Note: the PDK is modified. The flow below ran on IHP SG13G2 with a modified .lib file, in which the cells' delays, pin capacitances and power were randomly rescaled. The results are therefore not those of the original IHP SG13G2. The other PDK files (.lef, .gds, wire RC) are unchanged.

<file path="config.mk">
export PLATFORM = ihp-sg13g2
export DESIGN_NAME = sim_top
export DESIGN_NICKNAME = d
export VERILOG_FILES = /design/src/rtl/sim_top.sv
export SDC_FILE = /design/constraint.sdc
export NUM_CORES = 1
export LEC_CHECK = 0
export ABC_AREA = 1
export BUFFER_PORTS_ARGS = -buffer_cell sg13g2_buf_1
export CAP_MARGIN = 20
export CORE_ASPECT_RATIO = 0.75
export CORE_MARGIN = 22
export CORE_UTILIZATION = 40
export DETAILED_ROUTE_END_ITERATION = 16
export LIB_FILES = /design/modified/sg13g2_stdcell_typ_1p20V_25C.lib
export PLACE_DENSITY_LB_ADDON = 0.12
export SLEW_MARGIN = 20
export SYNTH_ARGS = -nofsm -noshare
export SYNTH_HDL_FRONTEND = slang
export SYNTH_SLANG_ARGS = --single-unit
export TNS_END_PERCENT = 20
</file>
<file path="constraint.sdc">
create_clock -name clock -period 3.8 [get_ports clock]
set_input_delay 0.19 -clock clock [delete_from_list [all_inputs] [get_ports clock]]
set_output_delay 0.19 -clock clock [all_outputs]
set_load 0.01 [all_outputs]
</file>
<file path="src/rtl/sim_top.sv">
// Banner/echo UART controller with cycle-windowed perf dump.
// All outputs come from flops; nothing on an input reaches an output in the same cycle.
//
// state  | meaning
// BANNER | stepping through the banner ROM, one character per transmit slot
// ECHO   | polling uart input every cycle and echoing through a 1-entry buffer
module sim_top #(
    parameter int MSG_LEN = 13,
    parameter int SLOT    = 4
) (
    input  logic        clock,
    input  logic        reset,
    input  logic [63:0] io_logCtrl_log_begin,
    input  logic [63:0] io_logCtrl_log_end,
    input  logic [63:0] io_logCtrl_log_level,
    input  logic        io_perfInfo_clean,
    input  logic        io_perfInfo_dump,
    output logic        io_uart_out_valid,
    output logic [7:0]  io_uart_out_ch,
    output logic        io_uart_in_valid,
    input  logic [7:0]  io_uart_in_ch
);

    localparam int SLOT_W = $clog2(SLOT);
    localparam int IDX_W  = (MSG_LEN > 1) ? $clog2(MSG_LEN) : 1;

    typedef enum logic {
        BANNER = 1'b0,
        ECHO   = 1'b1
    } state_t;

    state_t             state;
    logic [63:0]        cyc;
    logic [31:0]        perf;
    logic [IDX_W-1:0]   banner_idx;
    logic               banner_done;
    logic [7:0]         echo_buf;
    logic               echo_full;
    logic               dump_pend;
    logic               out_valid_q;
    logic [7:0]         out_ch_q;

    logic               slot_next;
    logic               inwin;
    logic               dump_ok;
    logic               dump_take;
    logic               in_accept;
    logic [31:0]        idx32;
    logic [7:0]         rom_ch;

    // The output flops load on the edge that enters the slot cycle,
    // so the slot is detected one cycle early.
    assign slot_next = (cyc[SLOT_W-1:0] == SLOT_W'(SLOT - 2));

    assign inwin = (io_logCtrl_log_end != 64'd0) &&
                   (io_logCtrl_log_begin <= cyc) &&
                   (cyc < io_logCtrl_log_end);

    assign dump_ok   = io_perfInfo_dump && ((|io_logCtrl_log_level) || inwin);
    assign dump_take = slot_next && (dump_pend || dump_ok);
    assign in_accept = (state == ECHO) && (io_uart_in_ch != 8'hFF) && !echo_full;

    assign idx32 = 32'(banner_idx);

    always_comb begin
        rom_ch = 8'h00;
        case (idx32)
            32'd0:   rom_ch = 8'h48;  // H
            32'd1:   rom_ch = 8'h65;  // e
            32'd2:   rom_ch = 8'h6C;  // l
            32'd3:   rom_ch = 8'h6C;  // l
            32'd4:   rom_ch = 8'h6F;  // o
            32'd5:   rom_ch = 8'h20;
            32'd6:   rom_ch = 8'h53;  // S
            32'd7:   rom_ch = 8'h69;  // i
            32'd8:   rom_ch = 8'h6D;  // m
            32'd9:   rom_ch = 8'h54;  // T
            32'd10:  rom_ch = 8'h6F;  // o
            32'd11:  rom_ch = 8'h70;  // p
            32'd12:  rom_ch = 8'h0A;  // newline
            default: rom_ch = 8'h00;
        endcase
    end

    always_ff @(posedge clock) begin
        if (reset) begin
            state       <= BANNER;
            cyc         <= 64'd0;
            perf        <= 32'd0;
            banner_idx  <= '0;
            banner_done <= 1'b0;
            echo_buf    <= 8'h00;
            echo_full   <= 1'b0;
            dump_pend   <= 1'b0;
            out_valid_q <= 1'b0;
            out_ch_q    <= 8'h00;
        end else begin
            cyc <= cyc + 64'd1;

            // Clean zeroes first; an emission in the same cycle still counts.
            if (io_perfInfo_clean)
                perf <= {31'd0, out_valid_q};
            else
                perf <= perf + {31'd0, out_valid_q};

            out_valid_q <= 1'b0;
            out_ch_q    <= 8'h00;

            if (dump_ok)
                dump_pend <= 1'b1;

            if (dump_take) begin
                out_valid_q <= 1'b1;
                out_ch_q    <= io_perfInfo_clean ? 8'h00 : perf[7:0];
                dump_pend   <= 1'b0;
            end else if (slot_next) begin
                if (state == BANNER && !banner_done) begin
                    out_valid_q <= 1'b1;
                    out_ch_q    <= rom_ch;
                    banner_idx  <= banner_idx + IDX_W'(1);
                    if (banner_idx == IDX_W'(MSG_LEN - 1))
                        banner_done <= 1'b1;
                end else if (state == ECHO && echo_full) begin
                    out_valid_q <= 1'b1;
                    out_ch_q    <= echo_buf;
                    echo_full   <= 1'b0;
                end
            end

            // Last banner character has gone out; switch over on the following cycle.
            if (state == BANNER && banner_done) begin
                state       <= ECHO;
                banner_done <= 1'b0;
            end

            if (in_accept) begin
                echo_buf  <= io_uart_in_ch;
                echo_full <= 1'b1;
            end
        end
    end

    assign io_uart_out_valid = out_valid_q;
    assign io_uart_out_ch    = out_ch_q;
    assign io_uart_in_valid  = (state == ECHO);

endmodule

</file>
<file path="ihp-sg13g2_excerpts/config.mk">
# Some lines of ihp-sg13g2/config.mk
# A value set with ?= is a default, which the design's own settings replace.
export DONT_USE_CELLS += \
sg13g2_lgcp_1 \
sg13g2_sighold \
sg13g2_slgcp_1 \
sg13g2_dfrbp_2
export CORE_MARGIN ?= 17.5
export PLACE_DENSITY ?= 0.65
export MIN_ROUTING_LAYER    ?= Metal2
export MAX_ROUTING_LAYER    ?= Metal5
</file>
<file path="ihp-sg13g2_excerpts/tech.lef">
# Some lines of ihp-sg13g2/lef/sg13g2_tech.lef
LAYER Metal2
  TYPE ROUTING ;
  DIRECTION VERTICAL ;
  PITCH 0.48 ;
  WIDTH 0.20 ;
END Metal2
LAYER Metal3
  TYPE ROUTING ;
  DIRECTION HORIZONTAL ;
  PITCH 0.42 ;
  WIDTH 0.20 ;
END Metal3
LAYER Metal4
  TYPE ROUTING ;
  DIRECTION VERTICAL ;
  PITCH 0.48 ;
  WIDTH 0.20 ;
END Metal4
LAYER Metal5
  TYPE ROUTING ;
  DIRECTION HORIZONTAL ;
  PITCH 0.42 ;
  WIDTH 0.20 ;
END Metal5
# Some lines of ihp-sg13g2/lef/sg13g2_stdcell.lef
SITE CoreSite
  CLASS CORE ;
  SIZE 0.48 BY 3.78 ;
END CoreSite
</file>
<file path="ihp-sg13g2_excerpts/setRC.tcl">
# Some lines of ihp-sg13g2/setRC.tcl
# Resistance in kohm and capacitance in pF, per um of wire. Final timing uses extracted values instead.
set_layer_rc -layer Metal2 -resistance 2.53519E-03 -capacitance 1.69121E-04
set_layer_rc -layer Metal3 -resistance 1.54329E-03 -capacitance 1.82832E-04
set_layer_rc -layer Metal4 -resistance 6.31424E-04 -capacitance 1.66454E-04
set_layer_rc -layer Metal5 -resistance 6.84051E-04 -capacitance 8.57431E-05
set_wire_rc -signal -resistance 2.07259E-03 -capacitance 1.73072E-04
set_wire_rc -clock -resistance 2.48603E-03 -capacitance 1.44812E-04
</file>
<file path="ihp-sg13g2_excerpts/modified/cells.lib">
/* modified .lib (not the original values) */
/* Excerpt of the modified library that the flow read. It holds, for a selection of cell families,
   the type with the most instances after synthesis of the first run. It also covers part of the
   worst setup path after synthesis of the first run. Some of that path's arcs have their delay
   table, with only the index points near the path's slews and loads. Of an arc's conditions, only
   those that set its delay on the path are kept. Further tables are examples, with their first few
   index points only. Everything else is left out. */
/* /design/modified/sg13g2_stdcell_typ_1p20V_25C.lib (modified) */
library (sg13g2_stdcell_typ_1p20V_25C) {
  delay_model : table_lookup;
  capacitive_load_unit (1,pf);
  leakage_power_unit : "1pW";
  time_unit : "1ns";
  voltage_unit : "1V";
  input_threshold_pct_fall : 50;
  input_threshold_pct_rise : 50;
  nom_voltage : 1.2;
  output_threshold_pct_fall : 50;
  output_threshold_pct_rise : 50;
  slew_lower_threshold_pct_fall : 20;
  slew_lower_threshold_pct_rise : 20;
  slew_upper_threshold_pct_fall : 80;
  slew_upper_threshold_pct_rise : 80;
  power_lut_template (POWER_7x7ds1) {
    variable_1 : input_transition_time;
    variable_2 : total_output_net_capacitance;
  }
  lu_table_template (TIMING_DELAY_7x7ds1) {
    variable_1 : input_net_transition;
    variable_2 : total_output_net_capacitance;
  }
  power_lut_template (passive_POWER_7x1ds1) {
    variable_1 : input_transition_time;
  }
  cell (sg13g2_a21oi_1) {
    area : 9.072;
    cell_leakage_power : 91.5816;
    pin (Y) {
      direction : "output";
      function : "!((A1*A2)+B1)";
      max_capacitance : 0.3;
      timing () {
        related_pin : "B1";
        timing_sense : negative_unate;
        timing_type : combinational;
        when : "(A1 * !A2)";
        cell_fall (TIMING_DELAY_7x7ds1) {
          index_1 ("0.0186, 0.0966");
          index_2 ("0.001, 0.0234, 0.039");
          values ( \
            "0.0289394, 0.096659, 0.141804", \
            "0.057263, 0.15668, 0.205767" \
          );
        }
      }
    }
    pin (A1) {
      direction : "input";
      capacitance : 0.00213988;
    }
    pin (A2) {
      direction : "input";
      capacitance : 0.00216514;
    }
    pin (B1) {
      direction : "input";
      capacitance : 0.00204359;
    }
  }
  cell (sg13g2_and3_1) {
    area : 12.7008;
    cell_leakage_power : 86.5306;
    pin (X) {
      direction : "output";
      function : "(A*B*C)";
      max_capacitance : 0.3;
      timing () {
        related_pin : "A";
        timing_sense : positive_unate;
        timing_type : combinational;
        cell_rise (TIMING_DELAY_7x7ds1) {
          index_1 ("0.0186, 0.0966");
          index_2 ("0.001, 0.0234");
          values ( \
            "0.115972, 0.213505", \
            "0.156993, 0.255185" \
          );
        }
      }
    }
    pin (A) {
      direction : "input";
      capacitance : 0.00266251;
    }
    pin (B) {
      direction : "input";
      capacitance : 0.00264013;
    }
    pin (C) {
      direction : "input";
      capacitance : 0.0026486;
    }
  }
  cell (sg13g2_buf_1) {
    area : 7.2576;
    cell_leakage_power : 59.5712;
    pin (X) {
      direction : "output";
      function : "A";
      max_capacitance : 0.3;
    }
    pin (A) {
      direction : "input";
      capacitance : 0.00224076;
    }
  }
  cell (sg13g2_buf_8) {
    area : 23.5872;
    pin (X) {
      direction : "output";
      function : "A";
      max_capacitance : 2.4;
      timing () {
        related_pin : "A";
        timing_sense : positive_unate;
        timing_type : combinational;
        cell_rise (TIMING_DELAY_7x7ds1) {
          index_1 ("0.0186, 0.0966");
          index_2 ("0.001, 0.1872");
          values ( \
            "0.1123, 0.258709", \
            "0.188294, 0.337067" \
          );
        }
      }
    }
    pin (A) {
      direction : "input";
      capacitance : 0.00848012;
    }
  }
  cell (sg13g2_dfrbpq_1) {
    area : 48.9888;
    cell_leakage_power : 444.149;
    pin (Q) {
      direction : "output";
      function : "IQ";
      max_capacitance : 0.3;
      timing () {
        related_pin : "CLK";
        timing_sense : non_unate;
        timing_type : rising_edge;
        cell_rise (TIMING_DELAY_7x7ds1) {
          index_1 ("0.0186, 0.0966");
          index_2 ("0.001, 0.0234");
          values ( \
            "0.26573, 0.376645", \
            "0.329601, 0.441493" \
          );
        }
      }
    }
    pin (CLK) {
      direction : "input";
      capacitance : 0.00268659;
      internal_power () {
        rise_power (passive_POWER_7x1ds1) {
          index_1 ("0.0186, 0.0966");
          values ( \
            "0.0164597, 0.0158841" \
          );
        }
      }
    }
    pin (D) {
      direction : "input";
      capacitance : 0.00137703;
    }
    pin (RESET_B) {
      direction : "input";
      capacitance : 0.00493406;
    }
    ff (IQ,IQN) {
      clear : "RESET_B'";
      clocked_on : "CLK";
      next_state : "D";
    }
  }
  cell (sg13g2_inv_1) {
    area : 5.4432;
    cell_leakage_power : 69.3035;
    pin (Y) {
      direction : "output";
      function : "!(A)";
      max_capacitance : 0.3;
      timing () {
        related_pin : "A";
        timing_sense : negative_unate;
        timing_type : combinational;
        cell_rise (TIMING_DELAY_7x7ds1) {
          index_1 ("0.0186, 0.0966, 0.174");
          index_2 ("0.001, 0.0234");
          values ( \
            "0.0273511, 0.112913", \
            "0.0529784, 0.169414", \
            "0.0657809, 0.21417" \
          );
        }
      }
    }
    pin (A) {
      direction : "input";
      capacitance : 0.00226529;
    }
  }
  cell (sg13g2_nand2_1) {
    area : 7.2576;
    cell_leakage_power : 77.1833;
    pin (Y) {
      direction : "output";
      function : "!(A*B)";
      max_capacitance : 0.3;
      internal_power () {
        related_pin : "B";
        rise_power (POWER_7x7ds1) {
          index_1 ("0.0186, 0.0966, 0.174");
          index_2 ("0.001, 0.0234, 0.039");
          values ( \
            "0.00230178, 0.00247588, 0.00244675", \
            "0.00212177, 0.00231524, 0.00232138", \
            "0.00225905, 0.00224248, 0.00228626" \
          );
        }
      }
    }
    pin (A) {
      direction : "input";
      capacitance : 0.00204901;
    }
    pin (B) {
      direction : "input";
      capacitance : 0.00211447;
    }
  }
  cell (sg13g2_nand3_1) {
    area : 9.072;
    pin (Y) {
      direction : "output";
      function : "!(A*B*C)";
      max_capacitance : 0.3;
      timing () {
        related_pin : "A";
        timing_sense : negative_unate;
        timing_type : combinational;
        cell_fall (TIMING_DELAY_7x7ds1) {
          index_1 ("0.0186, 0.0966");
          index_2 ("0.001, 0.0234");
          values ( \
            "0.0540334, 0.221699", \
            "0.0853873, 0.26701" \
          );
        }
      }
    }
    pin (A) {
      direction : "input";
      capacitance : 0.00204464;
    }
    pin (B) {
      direction : "input";
      capacitance : 0.00213674;
    }
    pin (C) {
      direction : "input";
      capacitance : 0.00211521;
    }
  }
  cell (sg13g2_nor2_1) {
    area : 7.2576;
    cell_leakage_power : 46.4372;
    pin (Y) {
      direction : "output";
      function : "!(A+B)";
      max_capacitance : 0.3;
      internal_power () {
        related_pin : "B";
        rise_power (POWER_7x7ds1) {
          index_1 ("0.0186, 0.0966, 0.174");
          index_2 ("0.001, 0.0234");
          values ( \
            "0.00218997, 0.00259958", \
            "0.00210819, 0.00235125", \
            "0.00225926, 0.00232957" \
          );
        }
      }
    }
    pin (A) {
      direction : "input";
      capacitance : 0.00291905;
    }
    pin (B) {
      direction : "input";
      capacitance : 0.0028023;
    }
  }
  cell (sg13g2_nor2_2) {
    area : 10.8864;
    pin (Y) {
      direction : "output";
      function : "!(A+B)";
      max_capacitance : 0.3;
      timing () {
        related_pin : "B";
        timing_sense : negative_unate;
        timing_type : combinational;
        cell_rise (TIMING_DELAY_7x7ds1) {
          index_1 ("0.0186, 0.0966");
          index_2 ("0.001, 0.0234");
          values ( \
            "0.0326139, 0.104283", \
            "0.0541641, 0.139904" \
          );
        }
      }
    }
    pin (A) {
      direction : "input";
      capacitance : 0.00557119;
    }
    pin (B) {
      direction : "input";
      capacitance : 0.00538015;
    }
  }
  cell (sg13g2_o21ai_1) {
    area : 9.072;
    cell_leakage_power : 125.374;
    pin (Y) {
      direction : "output";
      function : "!((A1+A2)*B1)";
      max_capacitance : 0.3;
      timing () {
        related_pin : "A2";
        timing_sense : negative_unate;
        timing_type : combinational;
        cell_rise (TIMING_DELAY_7x7ds1) {
          index_1 ("0.0966, 0.174, 0.3294");
          index_2 ("0.001, 0.0234");
          values ( \
            "0.101082, 0.289791", \
            "0.124823, 0.329814", \
            "0.159075, 0.404216" \
          );
        }
      }
    }
    pin (A1) {
      direction : "input";
      capacitance : 0.00269724;
    }
    pin (A2) {
      direction : "input";
      capacitance : 0.00267248;
    }
    pin (B1) {
      direction : "input";
      capacitance : 0.0025677;
    }
  }
  cell (sg13g2_tiehi) {
    area : 7.2576;
    cell_leakage_power : 38.9043;
    pin (L_HI) {
      direction : "output";
      function : "1";
    }
  }
  cell (sg13g2_xnor2_1) {
    area : 14.5152;
    cell_leakage_power : 99.3312;
    pin (Y) {
      direction : "output";
      function : "!(A^B)";
      max_capacitance : 0.3;
      timing () {
        related_pin : "A";
        timing_sense : non_unate;
        timing_type : combinational;
        cell_rise (TIMING_DELAY_7x7ds1) {
          index_1 ("0.0186, 0.0966");
          index_2 ("0.001, 0.0234, 0.039");
          values ( \
            "0.069627, 0.238611, 0.353724", \
            "0.10488, 0.279786, 0.395365" \
          );
        }
      }
    }
    pin (A) {
      direction : "input";
      capacitance : 0.00444121;
    }
    pin (B) {
      direction : "input";
      capacitance : 0.00401976;
    }
  }
}
</file>
(results with the modified .lib)
# Use of the excerpt's cells after synthesis of the first run
# cell count total_area_um2
set synth_cells_by_type {}
lappend synth_cells_by_type {nor2_1 212 1538.6}
lappend synth_cells_by_type {inv_1 198 1077.8}
lappend synth_cells_by_type {nand2_1 156 1132.2}
lappend synth_cells_by_type {dfrbpq_1 104 5094.8}
lappend synth_cells_by_type {o21ai_1 62 562.5}
lappend synth_cells_by_type {a21oi_1 57 517.1}
lappend synth_cells_by_type {nand3_1 26 235.9}
lappend synth_cells_by_type {buf_1 14 101.6}
lappend synth_cells_by_type {xnor2_1 9 130.6}
lappend synth_cells_by_type {nor2_2 7 76.2}
lappend synth_cells_by_type {and3_1 5 63.5}
lappend synth_cells_by_type {buf_8 3 70.8}
lappend synth_cells_by_type {tiehi 1 7.3}
lappend synth_cells_by_type {{other types (20)} 366 3706.9}
lappend synth_cells_by_type {{all cells} 1220 14315.7}

# Slew, load and delay along the worst setup path after synthesis of the first run
# No wires, ideal clock.
dict set report synth_path_start {
  path_type {reg-to-reg}
  launch_clock_arrival_ns 0.0000
}
# cell pins edge_in_out in_slew_ns fanout load_cap_pF arc_delay_ns
set synth_arcs {}
lappend synth_arcs {dfrbpq_1 {CLK to Q} {rise to rise} 0.0000 1 0.0086 0.2882}
lappend synth_arcs {buf_8 {A to X} {rise to rise} 0.0789 7 0.0190 0.1853}
lappend synth_arcs {nand2_2 {B to Y} {rise to fall} 0.0519 2 0.0079 0.0733}
lappend synth_arcs {nor3_2 {C to Y} {fall to rise} 0.0520 3 0.0098 0.1014}
lappend synth_arcs {nand2_2 {A to Y} {rise to fall} 0.1064 4 0.0128 0.1011}
lappend synth_arcs {nor4_2 {D to Y} {fall to rise} 0.0786 3 0.0098 0.1412}
lappend synth_arcs {nand2_2 {A to Y} {rise to fall} 0.1552 3 0.0101 0.1051}
lappend synth_arcs {nor3_2 {C to Y} {fall to rise} 0.0794 3 0.0098 0.1104}
lappend synth_arcs {nand2_2 {A to Y} {rise to fall} 0.1104 3 0.0101 0.0933}
lappend synth_arcs {nor3_2 {C to Y} {fall to rise} 0.0708 3 0.0098 0.1076}
lappend synth_arcs {nand2_2 {A to Y} {rise to fall} 0.1092 4 0.0129 0.1022}
lappend synth_arcs {nor2_2 {B to Y} {fall to rise} 0.0795 3 0.0098 0.0820}
lappend synth_arcs {{(+2 left out)} n/a n/a n/a n/a n/a n/a}
lappend synth_arcs {nor2_2 {B to Y} {fall to rise} 0.0556 4 0.0111 0.0782}
lappend synth_arcs {nand2_2 {A to Y} {rise to fall} 0.0724 4 0.0132 0.0894}
lappend synth_arcs {nor4_2 {D to Y} {fall to rise} 0.0731 3 0.0091 0.1346}
lappend synth_arcs {nand2_2 {A to Y} {rise to fall} 0.1484 2 0.0080 0.0955}
lappend synth_arcs {nor2b_2 {A to Y} {fall to rise} 0.0711 2 0.0069 0.0667}
lappend synth_arcs {nand2_2 {A to Y} {rise to fall} 0.0587 2 0.0073 0.0660}
lappend synth_arcs {nor2_2 {B to Y} {fall to rise} 0.0573 3 0.0085 0.0695}
lappend synth_arcs {nand2_2 {A to Y} {rise to fall} 0.0620 3 0.0126 0.0835}
lappend synth_arcs {nor2_2 {B to Y} {fall to rise} 0.0693 2 0.0061 0.0650}
lappend synth_arcs {nand3_1 {A to Y} {rise to fall} 0.0624 3 0.0074 0.1217}
lappend synth_arcs {o21ai_1 {A2 to Y} {fall to rise} 0.1144 1 0.0021 0.1159}
lappend synth_arcs {a21oi_1 {B1 to Y} {rise to fall} 0.0831 1 0.0014 0.0540}
dict set report synth_capture {
  arrival_time_ns 2.7579
  required_ns 3.5787
  setup_slack_ns 0.8208
}

(results with the modified .lib)
==> results of run 1 <==
[power groups by stage]
stage               clock network (mW)  registers (mW)  logic (mW)
CTS                               1.11            2.19       0.185
global placement                     0            2.25       0.177
global route                      1.16            2.19       0.215
floorplan                            0            2.24      0.0956
finish                            1.09            2.19       0.190
detailed placement                   0            2.25       0.178
[synth_stat cells]
cell type / count / area share (%)
buf_1: 14 / 0.71
nand4_1: 32 / 2.4
a21o_1: 2 / 0.18
and3_1: 5 / 0.44
tiehi: 1 / 0.051
nand2b_1: 34 / 2.2
xor2_1: 1 / 0.10
nor2b_2: 1 / 0.089
dfrbpq_1: 104 / 36
nor3_1: 109 / 6.9
buf_2: 3 / 0.19
a22oi_1: 46 / 3.5
nand2_1: 156 / 7.9
and4_1: 1 / 0.10
buf_4: 3 / 0.30
nor3_2: 6 / 0.68
nand3b_1: 3 / 0.27
and2_1: 4 / 0.25
buf_8: 3 / 0.49
nor2_1: 212 / 11
nor4_2: 3 / 0.46
nor4_1: 55 / 4.2
nand2b_2: 1 / 0.10
nand2_2: 12 / 0.91
nor2b_1: 36 / 2.3
inv_2: 12 / 0.61
nor2_2: 7 / 0.53
a21oi_1: 57 / 3.6
o21ai_1: 62 / 3.9
xnor2_1: 9 / 0.91
inv_1: 198 / 7.5
nand3_1: 26 / 1.6
a221oi_1: 2 / 0.20
[worst paths after layout]
| path | to | slack (ps) | cells after the start |
|---|---|---|---|
| max | cyc[63]$_SDFF_PP0_ | 280 | 18 |
| min | dump_pend$_SDFFE_PP0P_ | 80 | 4 |
| max reg2reg | cyc[63]$_SDFF_PP0_ | 280 | 18 |
| min reg2reg | cyc[0]$_SDFF_PP0_ | 480 | 1 |
[registers in the layout (all words and copies together) (netlist names)]
| signal | count |
|---|---|
| echo_buf | 8 |
| cyc | 64 |
| io_uart_out_ch | 8 |
| io_uart_out_valid | 1 |
| banner_done | 1 |
| perf | 8 |
| banner_idx | 4 |
| dump_pend | 1 |
| io_uart_in_valid | 1 |
| rom_ch | 7 |
| echo_full | 1 |
[logic make-up after synthesis]
kind of cell,count (synthesis),synth area share [%]
buf+inv,233,9.835
other cells,1,0.05070
compound gates,169,11.41
simple gates,703,42.10
xor+xnor,10,1.014
flops,104,35.59
[final cells by class]
| cell class | instances | share of cell area [%] |
|---|---|---|
| flip-flops and latches | 104 | 28.97 |
| multi-input cells | 882 | 44.46 |
| tie cells | 104 | 4.284 |
| inverters | 210 | 6.622 |
| repair buffers | 253 | 11.00 |
| clock buffers | 25 | 4.665 |
[per-layer routing]
metal | GRT usage [%] | part of all wire, % | wire length [microns]
Metal4 | 0.03272 | 2.1 | 783
Metal5 | 0 | 0 | 0
Metal2 | 20.67 | 50 | 18600
Metal3 | 16.15 | 48 | 18160
[timing repair]
item | CTS | global route
setup endpoints to repair | 0 | 21
endpoints found under the hold margin | 14 | 0
setup buffers | 0 | 12
resized for setup | 0 | 11
hold buffers | 11 | 0
[critical path, cell delays in order, from the launching register on]
cell and delay (ps):
dfrbpq_2 360, inv_1 100, nor3_2 150, nand2_2 120, nor4_2 190, nand2_2 120
nor3_2 130, nand2_2 130, nor3_2 150, nand2_2 120, nor3_1 250, nand4_1 200
nor4_1 170, nand4_1 240, nor4_1 240, nand3_1 330, nor3_1 170, nor2_1 80
nor2_1 70
[through the flow]
| step | setup TNS (ps) | std cells |
|---|---|---|
| after global routing | -3.494 | 1578 |
| final | 0 | 1578 |
| after global placement | 0 | 1530 |
| after detailed placement | 0 | 1530 |
| after floorplan | 0 | 1323 |
| after CTS | 0 | 1566 |
==> flow_summary.ini, run 1 <==
[sta]
whs_ps = 77.39
worst-slew-pin-transition_ps = 428.3
period_share_pct = 92.64
drv_fanout = 1
grt_setup_unrepaired = yes
finClkSkew_ps = 8.043
setup_slack_ps = 279.8
fmax_mhz = 284.1
slew_headroom_pct = 82.92
period_minus_slack_ps = 3520
maxSlewViolCount = 0
hold_viol_final = 0
setup_viol = 0

[grt]
grt_pass1_wl_microns = 56870
grt_pass1_vias = 9012
grt_overflow = 0
grt_usage_pct = 9.098
grt_max_degree = 17
antenna_found_initial = 0

[routing]
vias = 8652
drt-initial-drc-count = 328
final_antenna_net_count = 0
drt_pass1_iterations = 4
drc = 0
wl_per_cell_microns = 23.79
routed_wl_microns = 37550
via_per_inst = 5.483

[setup_path]
crit_fanout = 4
critPathCaptureType = flop
startpoint = cyc[3]$_SDFF_PP0_
worstReg2RegStart = cyc[3]$_SDFF_PP0_
start_kind = flop
critPathArrivalTime_ps = 3990
required_ps = 4270
critPathKind = flop to flop

[synth]
yosysWarnings = 1
netlist_instances = 1220
ys_types = 33
ys_ff_latch = 104
netlist_area_sq_um = 14320
postSynthAreaPerCell_sq_um = 11.74
seq_area_frac_synth_pct = 35.59

[final_layout]
final_nets = 1776
drive_above_1_share_pct = 4.943
final_area_sq_um = 17620
final-seq-area_sq_um = 5104
diodes = 0
final_cell_mix = buf_1 (241), nor2_1 (211), inv_1 (197)
fin_util_pct = 49.74
multiInputGateArea_sq_um = 7833
syn2layout_area_growth_pct = 23.05
fillers = 2245
layout_commonest_cell = buf_1

[job]
maxCapViolations = 0

[cts]
cts_buffer_depth = 2
cts_buffers = 17
h-tree-depth = 4
cts_sinks = 104
clock-root-buffer = buf_8
insertion_delay_ps = 680
cts_tree = done
clkTransAtPathRegs_ps = 80

[run_status]
failed_checks = fanout limit
status = finished, violations left

[floorplan]
die_h_microns = 207.8
start_util_pct = 40.42
ios = 214
num_tap_cells = 0
num_rows = 43
chipWidth_microns = 262.5
core_region_area_sq_um = 35420
dieArea_sq_um = 54550

[power_and_ir_drop]
power.internal_mw = 3.039
seqPwrFrac_pct = 63.1
worst_ir_drop_vdd_v = 0.004510
p_sw_share_pct = 12.54
combPwrFrac_pct = 5.5
powerDensity_nw_per_um2 = 197.3
leakagePower_nw = 788.3
p_clk_share_pct = 31.5
p_sw_mw = 0.4358
power_mw = 3.475

[placement]
gp_congestion = 0.6529
dp_worst_setup_slack_ps = 163.1
portBuffers = 213
place_hpwl_microns = 32600
placed_area_sq_um = 16490

[hold_path]
hold_path.class = primary input to flop
hp-start = io_perfInfo_dump
No activity file was read; power rests on OpenSTA's default activity.
==> inputs of run 2 (changes only) <==
Settings changed: MAX_ROUTING_LAYER from default to Metal4, PLACE_DENSITY from default to 0.63, PLACE_DENSITY_LB_ADDON 0.12 to default.
(results with the modified .lib)
==> flow_summary.ini, run 2 (synthesized netlist as in run 1, its figures left out) <==
[routing]
vias = 8775
final_antenna_net_count = 0
drt_pass1_iterations = 4
wirelength_metal2_microns = 18920
routed_wl_microns = 37360
wl_metal4_microns = 965
metal3_length_microns = 17470
drc = 0
drt-initial-drc-count = 423
wl_per_cell_microns = 23.76
via_per_inst = 5.582

[setup_path]
critPathCaptureType = flop
slowest_delay_ps = 370
critPathArrivalTime_ps = 3950
r2r_slack_ps = 300
cpMaxStageDelayCell = dfrbpq_1
required_ps = 4250
ff2ff_path_depth = 23
crit_fanout = 5
critPathKind = flop to flop
worstPathCellList = inv_1 -> nor3_2 -> nand2_2 -> nor4_2 -> nand2_2 -> nor3_2 -> nand2_2 -> nor3_2 -> nand2_2 -> nor2_2 -> nand2b_2 -> nor2_2 -> nand2_2 -> nor4_2 -> nand2_2 -> nor2b_2 -> nand2_2 -> nor2_2 -> nand2_2 -> nor2_2 -> nand3_1 -> o21ai_1 -> a21oi_1
start_kind = flop
cp_top_family = simple AND/OR/NAND/NOR gates
cp_num_buf_inv = 1
rr_endpoint = cyc[59]$_SDFF_PP0_
path_common_cell = nand2_2
worstReg2RegStart = cyc[3]$_SDFF_PP0_
startpoint = cyc[3]$_SDFF_PP0_

[cts]
clock-root-buffer = buf_8
cts_buffers = 17
cts_sinks = 104
cts_buffer_depth = 2
h-tree-depth = 4
insertion_delay_ps = 680
cts_tree = done
clkTransAtPathRegs_ps = 80

[floorplan]
dieArea_sq_um = 54550
chipWidth_microns = 262.5
num_rows = 43
die_h_microns = 207.8
num_tap_cells = 0
core_region_area_sq_um = 35420
ios = 214
start_util_pct = 40.42

[placement]
place_hpwl_microns = 32050
portBuffers = 213
gp_congestion = 0.7728
placed_area_sq_um = 16490

[hold_path]
hp-start = io_perfInfo_dump
hold_end = dump_pend$_SDFFE_PP0P_
hold_path.class = primary input to flop
hold_depth = 4

[grt]
busiest_layer = Metal2
use_metal2_pct = 21.35
grt_pass1_wl_microns = 56640
use_metal3_pct = 15.29
grt_max_degree = 17
grt_overflow = 0
grt_usage_pct = 12.50
metal4_usage_pct = 0
grt_pass1_vias = 8943
antenna_found_initial = 0

[power_and_ir_drop]
powerDensity_nw_per_um2 = 197.4
leakagePower_nw = 785.2
worst_ir_drop_vdd_v = 0.008899

[final_layout]
diodes = 0
layout_commonest_cell = buf_1
final_cell_mix = buf_1 (236), nor2_1 (211), inv_1 (193)
final_area_sq_um = 17600
top_register = cyc
final_nets = 1770
syn2layout_area_growth_pct = 22.91
largest_register_ffs = 64
drive_above_1_share_pct = 5.407
fillers = 2261

[run_status]
status = finished, violations left
failed_checks = fanout limit

[sta]
maxSlewViolCount = 0
finClkSkew_ps = 10.14
slew_headroom_pct = 82.45
worst-slew-pin-transition_ps = 440.1
period_share_pct = 92.07
hold_viol_final = 0
setup_viol = 0
period_minus_slack_ps = 3499
drv_fanout = 1
fmax_mhz = 285.8
whs_ps = 60.01

[job]
maxCapViolations = 0
==> run 2: what timing repair did <==
| action | in CTS | in global routing |
|---|---|---|
| setup endpoints to repair | 0 | 19 |
| gates resized for setup | 0 | 18 |
| endpoints found under the hold margin | 16 | 0 |
| hold buffers | 11 | 0 |
| setup buffers | 0 | 6 |
==> run 2: worst max path at each step <==
stage,to,cells after the start
2_1_floorplan,cyc[59]$_SDFF_PP0_,25
3_3_place_gp,rom_ch[2]$_DFF_P_,21
3_5_place_dp,rom_ch[2]$_DFF_P_,21
4_1_cts,rom_ch[2]$_DFF_P_,21
5_1_grt,rom_ch[5]$_DFF_P_,23
6_report,cyc[59]$_SDFF_PP0_,23
==> run 2: per-layer routing <==
metal / share of wire (%) / vias up
Metal3: 47 / 161
Metal1: - / 4703
Metal2: 51 / 3911
Metal4: 2.6 / 0
Metal5: 0 / -
==> run 2: worst min-delay path, cell delays in order <==
cell	delay, ps
buf_1	120
nand2_1	80
nand2_1	160
and3_1	140
==> run 2: area by class of cell <==
class	instances	area [sq um]	area share [%]
clock buffer	25	821.9	4.671
inverter	210	1174	6.671
multi-input combinational	882	7847	44.59
sequential	104	5108	29.02
tie	104	754.8	4.289
timing repair buffer	247	1892	10.75
==> run 2: power breakdown <==
part / switching, mW / internal (mW)
combinational: 0.0987 / 0.0881
sequential: 0.00402 / 2.19
clock: 0.332 / 0.761
==> run 2: stage by stage <==
| stage | total power, mW | std cells | setup slack, ps | util, % | TNS (ps) |
|---|---|---|---|---|---|
| after floorplan | 2.338 | 1323 | 820.8 | - | 0 |
| after global placement | 2.420 | 1530 | 219.5 | 46.56 | 0 |
| after detailed placement | 2.422 | 1530 | 209.1 | 46.56 | 0 |
| after CTS | 3.490 | 1566 | 172.4 | 49.39 | 0 |
| after global routing | 3.559 | 1572 | -1.402 | 49.68 | -1.402 |
| final | 3.474 | 1572 | 301.2 | 49.68 | 0 |
==> inputs of run 3 (changes only) <==
Settings changed: PLACE_DENSITY 0.63 to default.
(results with the modified .lib)
==> flow_summary.ini, run 3 (synthesized netlist as in run 1, its figures left out) <==
[floorplan]
ios = 214
start_util_pct = 40.42
core_region_area_sq_um = 35420
die_h_microns = 207.8
chipWidth_microns = 262.5
num_tap_cells = 0
num_rows = 43
dieArea_sq_um = 54550

[final_layout]
final_nets = 1773
final_cells = 1575
multiInputGateArea_sq_um = 7851
final_cell_mix = buf_1 (240), nor2_1 (211), inv_1 (195)
top_register = cyc
final-seq-area_sq_um = 5104
diodes = 0
layout_commonest_cell = buf_1
syn2layout_area_growth_pct = 22.98
fillers = 2238
final_area_sq_um = 17610
fin_util_pct = 49.71
largest_register_ffs = 64
drive_above_1_share_pct = 5.079

[cts]
h-tree-depth = 4
cts_tree = done
cts_sinks = 104
cts_buffer_depth = 2
cts_buffers = 17
insertion_delay_ps = 680
clkTransAtPathRegs_ps = 80
clock-root-buffer = buf_8

[power_and_ir_drop]
power_mw = 3.467
p_clk_share_pct = 31.3
seqPwrFrac_pct = 63.2
power.internal_mw = 3.038
powerDensity_nw_per_um2 = 196.9
worst_ir_drop_vdd_v = 0.003367
p_sw_mw = 0.4286
p_sw_share_pct = 12.36
combPwrFrac_pct = 5.4
leakagePower_nw = 787.1

[grt]
grt_usage_pct = 12.58
grt_max_degree = 17
grt_pass1_wl_microns = 56890
grt_overflow = 0
grt_pass1_vias = 8997
antenna_found_initial = 0

[placement]
placed_area_sq_um = 16510
gp_congestion = 0.8175
dp_worst_setup_slack_ps = 85.71
dp_cells = 1533
place_hpwl_microns = 32290
portBuffers = 213

[routing]
wl_per_cell_microns = 23.80
metal3_length_microns = 17580
via_per_inst = 5.609
drc = 0
final_antenna_net_count = 0
drt-initial-drc-count = 377
routed_wl_microns = 37480
vias = 8834
wl_metal4_microns = 1071
wirelength_metal2_microns = 18830
drt_pass1_iterations = 5

[sta]
whs_ps = 51.48
slew_headroom_pct = 84.82
setup_slack_ps = 335.6
worst-slew-pin-transition_ps = 380.6
setup_viol = 0
maxSlewViolCount = 0
period_share_pct = 91.17
drv_fanout = 1
setup_tns_ps = 0
grt_setup_unrepaired = yes
hold_viol_final = 0
period_minus_slack_ps = 3464
finClkSkew_ps = 7.843
fmax_mhz = 288.6

[setup_path]
required_ps = 4270
critPathCaptureType = flop
start_kind = flop
slowest_delay_ps = 370
worstPathCellList = inv_1 -> nor3_2 -> nand2_2 -> nor4_2 -> nand2_2 -> nor3_2 -> nand2_2 -> nor3_2 -> nand2_2 -> nor3_1 -> nand4_1 -> nor4_1 -> nand4_1 -> nor4_2 -> nand3_1 -> nor3_1 -> nor2_1 -> nor2_1
path_common_cell = nand2_2
crit_fanout = 4
cpMaxStageDelayCell = dfrbpq_1
critPathKind = flop to flop
critPathArrivalTime_ps = 3940

[run_status]
status = finished, violations left
failed_checks = fanout limit

[job]
maxCapViolations = 0

[hold_path]
hold_path.class = primary input to flop
## run 3: layout make-up
cell class | count | area share (%)
multi-input cells | 882 | 44.59
flip-flops and latches | 104 | 28.99
repair buffers | 250 | 10.82
inverters | 210 | 6.647
clock buffers | 25 | 4.668
tie cells | 104 | 4.287
## run 3: final timing paths
kind / start / to / slack, ps / cells past startpoint
setup / recovery: cyc[3]$_SDFF_PP0_ / cyc[63]$_SDFF_PP0_ / 340 / 18
hold reg to reg: echo_buf[2]$_SDFFE_PP0P_ / echo_buf[2]$_SDFFE_PP0P_ / 490 / 2
setup reg to reg: cyc[3]$_SDFF_PP0_ / cyc[63]$_SDFF_PP0_ / 340 / 18
hold / removal: io_perfInfo_dump / dump_pend$_SDFFE_PP0P_ / 50 / 4
## run 3: critical path: cells and delay by family, from the launching register on
family,cells,cell delay (ps)
simple gates,17,2780
flops,1,370
buf+inv,1,120
## run 3: layer usage
metal,track usage (%),share of wire (%)
Metal2,21.11,50
Metal4,0.1963,2.9
Metal5,-,0
Metal3,15.51,47
## run 3: power by group through the flow
stage / registers, mW / logic (mW) / clock network [mW]
floorplan: 2.24 / 0.0956 / 0
global placement: 2.24 / 0.174 / 0
detailed placement: 2.24 / 0.177 / 0
CTS: 2.19 / 0.184 / 1.11
global route: 2.19 / 0.214 / 1.15
finish: 2.19 / 0.189 / 1.09
## run 3: what timing repair did
action / 4_1_cts / 5_1_grt
endpoints found under the setup margin: 0 / 22
gates resized for setup: 0 / 13
hold endpoints to repair: 10 / 0
hold buffers: 10 / 0
setup buffers: 0 / 7
